File: config.mk
export PLATFORM = asap7
export DESIGN_NAME = multi_cycle_core
export DESIGN_NICKNAME = d
export VERILOG_FILES = /design/src/rtl/mcc_pkg.sv /design/src/rtl/mcc_alu.sv /design/src/rtl/multi_cycle_core.sv
export SDC_FILE = /design/constraint.sdc
export NUM_CORES = 2
export LEC_CHECK = 0
export CAP_MARGIN = 30
export CELL_PAD_IN_SITES_DETAIL_PLACEMENT = 0
export CELL_PAD_IN_SITES_GLOBAL_PLACEMENT = 2
export CORE_MARGIN = 3
export CORE_UTILIZATION = 44
export CORNER = BC
export CTS_CLUSTER_DIAMETER = 40
export DETAILED_ROUTE_END_ITERATION = 16
export DONT_BUFFER_PORTS = 1
export PLACE_DENSITY_LB_ADDON = 0.1
export SYNTH_ARGS = -nofsm -noshare
export SYNTH_HDL_FRONTEND = slang
export SYNTH_SLANG_ARGS = --single-unit
File: constraint.sdc
# times in ps, capacitances in fF
create_clock -name clk -period 4040 [get_ports clk]
set_input_delay 202 -clock clk [delete_from_list [all_inputs] [get_ports clk]]
set_output_delay 202 -clock clk [all_outputs]
set_load 5 [all_outputs]
File: src/rtl/mcc_pkg.sv
// Shared constants for the multi-cycle MIPS-subset core:
// opcodes, functs, FSM state codes and ALU operations.
package mcc_pkg;

  localparam logic [5:0] OP_RTYPE = 6'h00;
  localparam logic [5:0] OP_J     = 6'h02;
  localparam logic [5:0] OP_JAL   = 6'h03;
  localparam logic [5:0] OP_BEQ   = 6'h04;
  localparam logic [5:0] OP_BNE   = 6'h05;
  localparam logic [5:0] OP_ADDI  = 6'h08;
  localparam logic [5:0] OP_ADDIU = 6'h09;
  localparam logic [5:0] OP_SLTI  = 6'h0A;
  localparam logic [5:0] OP_ANDI  = 6'h0C;
  localparam logic [5:0] OP_ORI   = 6'h0D;
  localparam logic [5:0] OP_XORI  = 6'h0E;
  localparam logic [5:0] OP_LUI   = 6'h0F;
  localparam logic [5:0] OP_COP0  = 6'h10;
  localparam logic [5:0] OP_LW    = 6'h23;
  localparam logic [5:0] OP_SW    = 6'h2B;

  localparam logic [5:0] F_SLL  = 6'h00;
  localparam logic [5:0] F_SRL  = 6'h02;
  localparam logic [5:0] F_SRA  = 6'h03;
  localparam logic [5:0] F_JR   = 6'h08;
  localparam logic [5:0] F_ERET = 6'h18;
  localparam logic [5:0] F_ADD  = 6'h20;
  localparam logic [5:0] F_ADDU = 6'h21;
  localparam logic [5:0] F_SUB  = 6'h22;
  localparam logic [5:0] F_SUBU = 6'h23;
  localparam logic [5:0] F_AND  = 6'h24;
  localparam logic [5:0] F_OR   = 6'h25;
  localparam logic [5:0] F_XOR  = 6'h26;
  localparam logic [5:0] F_NOR  = 6'h27;
  localparam logic [5:0] F_SLT  = 6'h2A;

  typedef enum logic [4:0] {
    S_IF   = 5'd0,
    S_ID   = 5'd1,
    S_EX_R = 5'd2,
    S_EX_I = 5'd3,
    S_MA   = 5'd4,
    S_MR   = 5'd5,
    S_MW   = 5'd6,
    S_WB_R = 5'd7,
    S_WB_I = 5'd8,
    S_WB_L = 5'd9,
    S_BR   = 5'd10,
    S_JMP  = 5'd11,
    S_INT  = 5'd12,
    S_ERET = 5'd13
  } state_t;

  typedef enum logic [3:0] {
    ALU_ADD,
    ALU_SUB,
    ALU_AND,
    ALU_OR,
    ALU_XOR,
    ALU_NOR,
    ALU_SLT,
    ALU_SLL,
    ALU_SRL,
    ALU_SRA,
    ALU_LUI
  } alu_op_t;

  function automatic logic is_r_alu(input logic [5:0] f);
    return f inside {F_SLL, F_SRL, F_SRA, F_ADD,
                     F_ADDU, F_SUB, F_SUBU, F_AND,
                     F_OR, F_XOR, F_NOR, F_SLT};
  endfunction

  function automatic alu_op_t r_alu_op(input logic [5:0] f);
    case (f)
      F_SUB, F_SUBU: return ALU_SUB;
      F_AND:         return ALU_AND;
      F_OR:          return ALU_OR;
      F_XOR:         return ALU_XOR;
      F_NOR:         return ALU_NOR;
      F_SLT:         return ALU_SLT;
      F_SLL:         return ALU_SLL;
      F_SRL:         return ALU_SRL;
      F_SRA:         return ALU_SRA;
      default:       return ALU_ADD;
    endcase
  endfunction

  function automatic logic is_i_alu(input logic [5:0] op);
    return op inside {OP_ADDI, OP_ADDIU, OP_SLTI,
                      OP_ANDI, OP_ORI, OP_XORI, OP_LUI};
  endfunction

  function automatic alu_op_t i_alu_op(input logic [5:0] op);
    case (op)
      OP_SLTI: return ALU_SLT;
      OP_ANDI: return ALU_AND;
      OP_ORI:  return ALU_OR;
      OP_XORI: return ALU_XOR;
      OP_LUI:  return ALU_LUI;
      default: return ALU_ADD;
    endcase
  endfunction

endpackage

File: src/rtl/mcc_alu.sv
// Combinational 32-bit ALU with zero flag.
// Shifts operate on i_b by i_shamt; LUI places i_b[15:0] high.
module mcc_alu
  import mcc_pkg::*;
(
  input  alu_op_t     i_op,
  input  logic [31:0] i_a,
  input  logic [31:0] i_b,
  input  logic [4:0]  i_shamt,
  output logic [31:0] o_y,
  output logic        o_zero
);

  always_comb begin
    o_y = '0;
    unique case (i_op)
      ALU_ADD: o_y = i_a + i_b;
      ALU_SUB: o_y = i_a - i_b;
      ALU_AND: o_y = i_a & i_b;
      ALU_OR:  o_y = i_a | i_b;
      ALU_XOR: o_y = i_a ^ i_b;
      ALU_NOR: o_y = ~(i_a | i_b);
      ALU_SLT: o_y = {31'd0, $signed(i_a) < $signed(i_b)};
      ALU_SLL: o_y = i_b << i_shamt;
      ALU_SRL: o_y = i_b >> i_shamt;
      ALU_SRA: o_y = $signed(i_b) >>> i_shamt;
      ALU_LUI: o_y = {i_b[15:0], 16'h0000};
      default: o_y = '0;
    endcase
  end

  assign o_zero = (o_y == 32'd0);

endmodule

File: src/rtl/multi_cycle_core.sv
// Multi-cycle MIPS-subset core with one interrupt level.
// Single bus for fetch and data; stalls on mio_ready low.
module multi_cycle_core
  import mcc_pkg::*;
#(
  parameter logic [31:0] RESET_PC   = 32'h0000_0000,
  parameter logic [31:0] INT_VECTOR = 32'h0000_0004
)(
  input  logic        clk,
  input  logic        reset,
  input  logic        mio_ready,
  input  logic        INTsignal,
  input  logic [31:0] data_in,
  output logic        mem_w,
  output logic [31:0] addr_out,
  output logic [31:0] data_out,
  output logic [31:0] pc_out,
  output logic [31:0] inst,
  output logic [4:0]  state
);

  state_t      r_state;
  state_t      w_next;
  state_t      w_dispatch;
  logic [31:0] r_pc;
  logic [31:0] r_ir;
  logic [31:0] r_a;
  logic [31:0] r_b;
  logic [31:0] r_imm;
  logic [31:0] r_alu;
  logic [31:0] r_mdr;
  logic [31:0] r_epc;
  logic        r_ie;
  logic [31:0] r_gpr [1:31];

  logic [5:0]  w_op;
  logic [4:0]  w_rs;
  logic [4:0]  w_rt;
  logic [4:0]  w_rd;
  logic [5:0]  w_funct;
  logic [31:0] w_sext;
  logic [31:0] w_zext;
  logic [31:0] w_rs_val;
  logic [31:0] w_rt_val;
  logic        w_int;

  alu_op_t     w_alu_op;
  logic [31:0] w_alu_b;
  logic [31:0] w_alu_y;
  logic        w_alu_zero;
  logic        w_taken;

  logic        w_we;
  logic [4:0]  w_wa;
  logic [31:0] w_wd;

  assign w_op    = r_ir[31:26];
  assign w_rs    = r_ir[25:21];
  assign w_rt    = r_ir[20:16];
  assign w_rd    = r_ir[15:11];
  assign w_funct = r_ir[5:0];
  assign w_sext  = {{16{r_ir[15]}}, r_ir[15:0]};
  assign w_zext  = {16'h0000, r_ir[15:0]};

  assign w_rs_val = (w_rs == 5'd0) ? '0 : r_gpr[w_rs];
  assign w_rt_val = (w_rt == 5'd0) ? '0 : r_gpr[w_rt];
  assign w_int    = INTsignal & r_ie;

  always_comb begin
    w_dispatch = S_IF;
    unique case (1'b1)
      (w_op == OP_RTYPE) && is_r_alu(w_funct):
        w_dispatch = S_EX_R;
      is_i_alu(w_op):
        w_dispatch = S_EX_I;
      (w_op == OP_LW) || (w_op == OP_SW):
        w_dispatch = S_MA;
      (w_op == OP_BEQ) || (w_op == OP_BNE):
        w_dispatch = S_BR;
      (w_op == OP_J) || (w_op == OP_JAL) ||
      ((w_op == OP_RTYPE) && (w_funct == F_JR)):
        w_dispatch = S_JMP;
      (w_op == OP_COP0) && (w_funct == F_ERET):
        w_dispatch = S_ERET;
      default: w_dispatch = S_IF;
    endcase
  end

  always_comb begin
    w_next = r_state;
    unique case (r_state)
      S_IF: begin
        if (w_int)          w_next = S_INT;
        else if (mio_ready) w_next = S_ID;
      end
      S_ID:   w_next = w_dispatch;
      S_EX_R: w_next = S_WB_R;
      S_EX_I: w_next = S_WB_I;
      S_MA:   w_next = (w_op == OP_LW) ? S_MR : S_MW;
      S_MR:   if (mio_ready) w_next = S_WB_L;
      S_MW:   if (mio_ready) w_next = S_IF;
      default: w_next = S_IF;
    endcase
  end

  always_comb begin
    w_alu_op = ALU_ADD;
    w_alu_b  = r_b;
    unique case (r_state)
      S_EX_R: w_alu_op = r_alu_op(w_funct);
      S_EX_I: begin
        w_alu_op = i_alu_op(w_op);
        w_alu_b  = (w_op inside {OP_ANDI, OP_ORI, OP_XORI})
                   ? w_zext : r_imm;
      end
      S_MA:   w_alu_b  = r_imm;
      S_BR:   w_alu_op = ALU_SUB;
      default: w_alu_op = ALU_ADD;
    endcase
  end

  mcc_alu u_alu (
    .i_op    (w_alu_op),
    .i_a     (r_a),
    .i_b     (w_alu_b),
    .i_shamt (r_ir[10:6]),
    .o_y     (w_alu_y),
    .o_zero  (w_alu_zero)
  );

  assign w_taken = (w_op == OP_BEQ) ? w_alu_zero : !w_alu_zero;

  always_comb begin
    w_we = 1'b0;
    w_wa = w_rt;
    w_wd = r_alu;
    unique case (r_state)
      S_WB_R: begin
        w_we = 1'b1;
        w_wa = w_rd;
      end
      S_WB_I: w_we = 1'b1;
      S_WB_L: begin
        w_we = 1'b1;
        w_wd = r_mdr;
      end
      S_JMP: begin
        w_we = (w_op == OP_JAL);
        w_wa = 5'd31;
        w_wd = r_pc;
      end
      default: w_we = 1'b0;
    endcase
  end

  always_ff @(posedge clk or posedge reset) begin
    if (reset) begin
      r_state <= S_IF;
      r_pc    <= RESET_PC;
      r_ir    <= '0;
      r_a     <= '0;
      r_b     <= '0;
      r_imm   <= '0;
      r_alu   <= '0;
      r_mdr   <= '0;
      r_epc   <= '0;
      r_ie    <= 1'b1;
      for (int i = 1; i < 32; i++) r_gpr[i] <= '0;
    end else begin
      r_state <= w_next;
      if (w_we && (w_wa != 5'd0)) r_gpr[w_wa] <= w_wd;
      unique case (r_state)
        S_IF: begin
          if (!w_int && mio_ready) begin
            r_ir <= data_in;
            r_pc <= r_pc + 32'd4;
          end
        end
        S_ID: begin
          r_a   <= w_rs_val;
          r_b   <= w_rt_val;
          r_imm <= w_sext;
        end
        S_EX_R, S_EX_I, S_MA: r_alu <= w_alu_y;
        S_MR: if (mio_ready) r_mdr <= data_in;
        S_BR: if (w_taken) r_pc <= r_pc + (r_imm << 2);
        S_JMP: begin
          if (w_op == OP_RTYPE) r_pc <= r_a;
          else r_pc <= {r_pc[31:28], r_ir[25:0], 2'b00};
        end
        S_INT: begin
          r_epc <= r_pc;
          r_pc  <= INT_VECTOR;
          r_ie  <= 1'b0;
        end
        S_ERET: begin
          r_pc <= r_epc;
          r_ie <= 1'b1;
        end
        default: r_ie <= r_ie;
      endcase
    end
  end

  assign mem_w    = (r_state == S_MW);
  assign addr_out = (r_state == S_MR || r_state == S_MW)
                    ? r_alu : r_pc;
  assign data_out = r_b;
  assign pc_out   = r_pc;
  assign inst     = r_ir;
  assign state    = r_state;

endmodule

# ---- Word-level counts from Yosys, hierarchy flattened
# Cells that the tools add are included.
dict set report totals {
  regBits 1238
  out_inout_bits 134
}
dict set report classes {
  add_sub_neg 4
  magnitude_cmp 5
  n_eq_ne 56
  n_shift 3
  muxes 34
  n_bitwise 8
  n_reduce_logical 34
}
# operator count
set op_table {}
lappend op_table {{$bwmux W992} 1}
lappend op_table {{$mux W32} 12}
lappend op_table {{$pmux W32 S11} 1}
lappend op_table {{$bmux W32 S5} 2}
lappend op_table {{$demux W32 S5} 1}
lappend op_table {{$pmux W32 S5} 1}
lappend op_table {{$pmux W32 S2} 2}
lappend op_table {{$eq A6 B6 Y1 const B} 11}
lappend op_table {{$add A32 B32 Y32} 2}
lappend op_table {{$eq A6 B4 Y1 const B} 8}
lappend op_table {{$pmux W4 S9} 1}
lappend op_table {{$pmux W5 S7} 1}
lappend op_table {{$add A32 B3 Y32 const B} 1}
lappend op_table {{$and A32 B32 Y32} 1}
lappend op_table {{$logic_not A32 Y1} 1}
lappend op_table {{$lt A32 B32 Y1} 1}
lappend op_table {{$not A32 Y32} 1}
lappend op_table {{$or A32 B32 Y32} 1}
lappend op_table {{$shl A32 B5 Y32} 1}
lappend op_table {{$shr A32 B5 Y32} 1}
lappend op_table {{$sshr A32 B5 Y32} 1}
lappend op_table {{$sub A32 B32 Y32} 1}
lappend op_table {{$xor A32 B32 Y32} 1}
lappend op_table {{$eq A5 B4 Y1 const B} 6}
lappend op_table {{other kinds (40)} 84}

# ---- Longest topological paths before layout
dict set report depth {
  ltp_word 12
  ltp_mapped 31
  depth_no_buf 25
}

# ---- By module
# From an unflattened synthesis, not the netlist that was laid out.
dict set report hier_totals {
  hier_cells 10394
  hier_area_um2 1334.828
}
# module n_inst cells_each area_each_um2 seq_area_each_um2
set by_module_without_submodules {}
lappend by_module_without_submodules {multi_cycle_core 1 8729 1156.223 468.922}
lappend by_module_without_submodules {mcc_alu 1 1665 178.605 0.000}

# ---- Worst setup path after synthesis
# Ideal clock, no wire load.
dict set report synth_timing {
  kind {register to register}
  startpoint {register r_state[0], in the netlist state[0]}
  endpoint {register r_pc[6], in the netlist pc_out[6]}
  arrival_time_ps 638.2
  required_ps 4024.8
  slack_ps 3386.6
  stages_incl_launch_ff 28
  path_buffers 3
  synth_period_minus_slack_ps 653.4
  cell_sequence {DFFASRHQNx1 -> BUFx2 -> AND3x2 -> BUFx3 -> AO221x1 -> AND2x2 -> XNOR2x2 -> AO31x2 -> AO31x2 -> AO21x1 -> AO21x1 -> AO21x1 -> MAJx2 -> MAJx2 -> FAx1 -> AND3x1 -> OA21x2 -> AO21x1 -> AOI21x1 -> OA21x2 -> AND5x1 -> AND4x1 -> AND5x1 -> AND4x1 -> XNOR2x2 -> BUFx2 -> OA211x2 -> AOI21x1}
}
dict set report synth_between {
  elab_chain_cells 10
  word_cells_on_any_way 40
  cone_classes {add/sub: 2; order compare: 1; eq/ne: 19; shift: 3; mux: 5; bitwise: 4; reduce/logical: 6}
}
# item line
set synth_lines {}
lappend synth_lines {{start: declaration} multi_cycle_core.sv:22} ;# state_t r_state;
lappend synth_lines {{start signal: assignment} multi_cycle_core.sv:170} ;# r_state <= w_next;
lappend synth_lines {{branches (longest 10 deep; another with $sub A32 B32 Y32)} n/a}
lappend synth_lines {{end signal: assignment} multi_cycle_core.sv:176} ;# r_pc <= r_pc + 32'd4;
lappend synth_lines {{end signal: assignment} multi_cycle_core.sv:186} ;# S_BR: if (w_taken) r_pc <= r_pc + (r_imm << 2);
lappend synth_lines {{end signal: assignment} multi_cycle_core.sv:188} ;# if (w_op == OP_RTYPE) r_pc <= r_a;
lappend synth_lines {{end: declaration} multi_cycle_core.sv:25} ;# logic [31:0] r_pc;
# Parallel ways; which one is timed is not known.
# A chain may end at the register's enable or synchronous reset.

# ---- Worst setup path in the final report
dict set report layout_timing {
  startpoint {register r_state[2], in the netlist state[2]}
  endpoint {register r_pc[2], in the netlist pc_out[2]}
}
# The elaborated chain is that of the path after synthesis.

==> impl_metrics.ini <==
[yosys]
yosysWarningCount = 1
syn_area_per_cell_um2 = 0.1271
synth_seq_cells = 1237
netlist_area_mm2 = 0.001346
yosysSeqAreaShare = 0.3485
synth_top_flop_cell = DFFASRHQNx1
synth_cell_type_count = 57
syn_inst = 10582
synthArstFlopShare = 1.000

[clock_network]
cts_made_buffers = 79
cts_hold_buf = 0
clockBufferDepth = 4
clock-root-buffer = BUFx16f
clk_latency_ps = 100
cts_tree = done
cts-resized-gates = 0
cts_setup_buffers = 0
clk_pin_slew_worst_paths_ps = 16
htreeDepth = 3
cts_num_sinks = 1237

[sta]
max_slew_margin = -0.06435
tightest_slew_ps = 340.6
hold_violations = 0
setup_viol = 0
finalWorstSetupSlack_ps = 3139
fin_skew_ps = 11.30
drv_slew = 53
max_freq_ghz = 1.109
setup_tns_ps = 0
period_needed_ps = 901.5
min_period_over_period = 0.2231
rsz0062_at_grt = no

[worst_setup_path]
start_kind = register
cp_max_fo = 57
end_kind = register
crit_type = reg2reg
required_ps = 4124
cp.arrival_ps = 986

[layout]
antenna_cells = 0
drive_gt1_frac = 0.3158
fin_nets = 11067
syn2layout_area_growth_pct = 4.478

[run_status]
status = finished with violations
violations = max-slew violations

[placed_design]
gp_congestion = 0.6887
hpwlAfterDp_mm = 31.80
portBuffers = 0
dp_slack_ps = 3162

[global_route]
grt_first_pass_wirelength_mm = 67.85
grt_util_all_layers = 0.1524
grt_pass1_vias = 91687
grt_max_degree = 124
grt-ovfl-total = 0

[floorplanning]
num_rows = 203
initial_utilization = 0.4444
die_area_mm2 = 0.003757
ios = 170
core_mm2 = 0.003028
die_w_um = 61.30
die_h_um = 61.30

[route]
via_per_inst = 9.728
antenna_left = 0
routed_wl_mm = 50.34
vias = 113735
drc = 0
drt_iter0_markers = 2943
first_pass_iters = 5
post_drt_wl_per_cell_um = 4.306

[power_and_ir_drop]
ir_drop_mv = 1.021
power_density_mw_per_mm2 = 2921
p_leak_nw = 783.2

[hold_path]
hp-class = reg2reg

[flow_run]
cap_violations = 0
==> layout make-up <==
| type | count | area (um2) |
|---|---|---|
| well taps | 611 | 17.82 |
| repair buffers | 210 | 26.04 |
| clock inverters | 23 | 3.018 |
| inverters | 667 | 29.47 |
| clock buffers | 111 | 38.61 |
| flip-flops and latches | 1237 | 468.9 |
| tie cells | 1238 | 54.15 |
| fillers | 15753 | 1622 |
| multi-input cells | 7594 | 767.7 |
==> metrics by stage <==
step	utilization	hold slack, ps	cell area, um2	cells	total power [W]
floorplan	-	38.04	1400	11818	0.003229
global placement	0.4480	39.58	1356	11529	0.003557
detailed placement	0.4496	39.99	1361	11547	0.003570
CTS	0.4634	40.25	1403	11681	0.004044
global route	0.4643	40.58	1406	11691	0.004197
finish	0.4643	39.61	1406	11691	0.004107
==> cell usage in the layout, fill, tap and decap left out, types with 41 or more instances in the layout <==
master and instances:
OAI22x1 84, DFFASRHQNx1 1237, BUFx6f 47, BUFx3 140, MAJx2 55, NOR2x1 208, OR3x1 560, OAI21x1 41
BUFx24 70, AO21x1 1014, OR2x2 92, XNOR2x2 90, OA211x2 1132, NAND2x1 1873, AND3x1 241, AND2x2 211
OA21x2 1380, OR4x1 67, AND4x1 87, TIEHIx1 1237, AOI21x1 64, AO221x1 55, INVx1 653
==> path summary, 6_finish.rpt <==
check,startpoint,end,slack (ps),cells past startpoint
max reg2reg,state[2],pc_out[2],3139,25
min in group asynchronous,reset,r_mdr[30],98,1
max in group asynchronous,reset,r_gpr[990],3401,8
min reg2reg,pc_out[1],pc_out[1],40,1
min,pc_out[1],pc_out[1],40,1
max,state[2],pc_out[2],3139,25
==> per-layer routing <==
layer	GRT usage	up-vias	wire, um
M1	-	36675	-
M2	0.3436	66279	17530
M3	0.3059	9844	23930
M4	0.05421	890	6753
M5	0.03861	33	2012
M6	0.001007	14	47
M7	0.001796	-	68
==> worst max-delay path, cell delays in order (launching register included) <==
cell	delay [ps]
DFFASRHQNx1	84
INVx2	62
OR4x1	24
BUFx3	50
AO211x2	48
AND2x2	33
XNOR2x2	42
AND4x1	38
AND3x1	29
AO21x1	20
AO21x1	19
MAJx2	20
MAJx2	21
FAx1	16
AND3x1	17
OA21x2	17
AO21x1	17
AOI21x1	9
OA21x2	19
AND5x1	26
AND4x1	26
AND5x1	29
AND4x1	35
XOR2x2	48
AO21x2	71
OAI22x1	22
==> state kept, by name (all words and copies together) (netlist names) <==
| signal | count |
|---|---|
| data_out | 32 |
| inst | 32 |
| pc_out | 32 |
| r_a | 32 |
| r_alu | 32 |
| r_epc | 32 |
| r_gpr | 992 |
| r_ie | 1 |
| r_imm | 16 |
| r_mdr | 32 |
| state | 4 |
==> synth_stat cells, types with 24 or more instances <==
master | instances | area, um2
AO21x1 | 1014 | 88.70
AO221x1 | 56 | 8.165
INVx1 | 664 | 29.04
XOR2x2 | 24 | 3.849
AND3x1 | 245 | 21.43
OR3x1 | 561 | 49.08
OA21x2 | 1380 | 140.8
OR4x1 | 68 | 6.940
AND2x2 | 212 | 18.55
AND4x1 | 87 | 8.879
NAND2x1 | 1889 | 165.2
OA222x2 | 30 | 5.249
AOI21x1 | 64 | 7.465
OA211x2 | 1132 | 132.0
MAJx2 | 55 | 7.217
AOI221x1 | 33 | 6.736
OAI22x1 | 84 | 12.25
NOR2x1 | 209 | 18.28
OR2x2 | 92 | 8.048
BUFx2 | 1043 | 76.03
XNOR2x2 | 90 | 14.43
DFFASRHQNx1 | 1237 | 468.9
OAI21x1 | 41 | 4.782
==> report_power, final <==
| group | leakage (nW) | internal (W) | switching (W) |
|---|---|---|---|
| Combinational | 607 | 0.00128 | 0.00141 |
| Sequential | 135 | 0.000713 | 0.000234 |
| Clock | 41.1 | 0.000287 | 0.000186 |
| Total | 783 | 0.00228 | 0.00183 |
==> cell families after synthesis <==
kind of cell | share of synthesized area
compound gates | 0.3241
simple gates | 0.2261
buf+inv | 0.08169
flops | 0.3485
xor+xnor | 0.01359
fa+ha+maj | 0.005971
other cells | 0.00006502
Note: power is estimated with default switching activity, not from simulation.
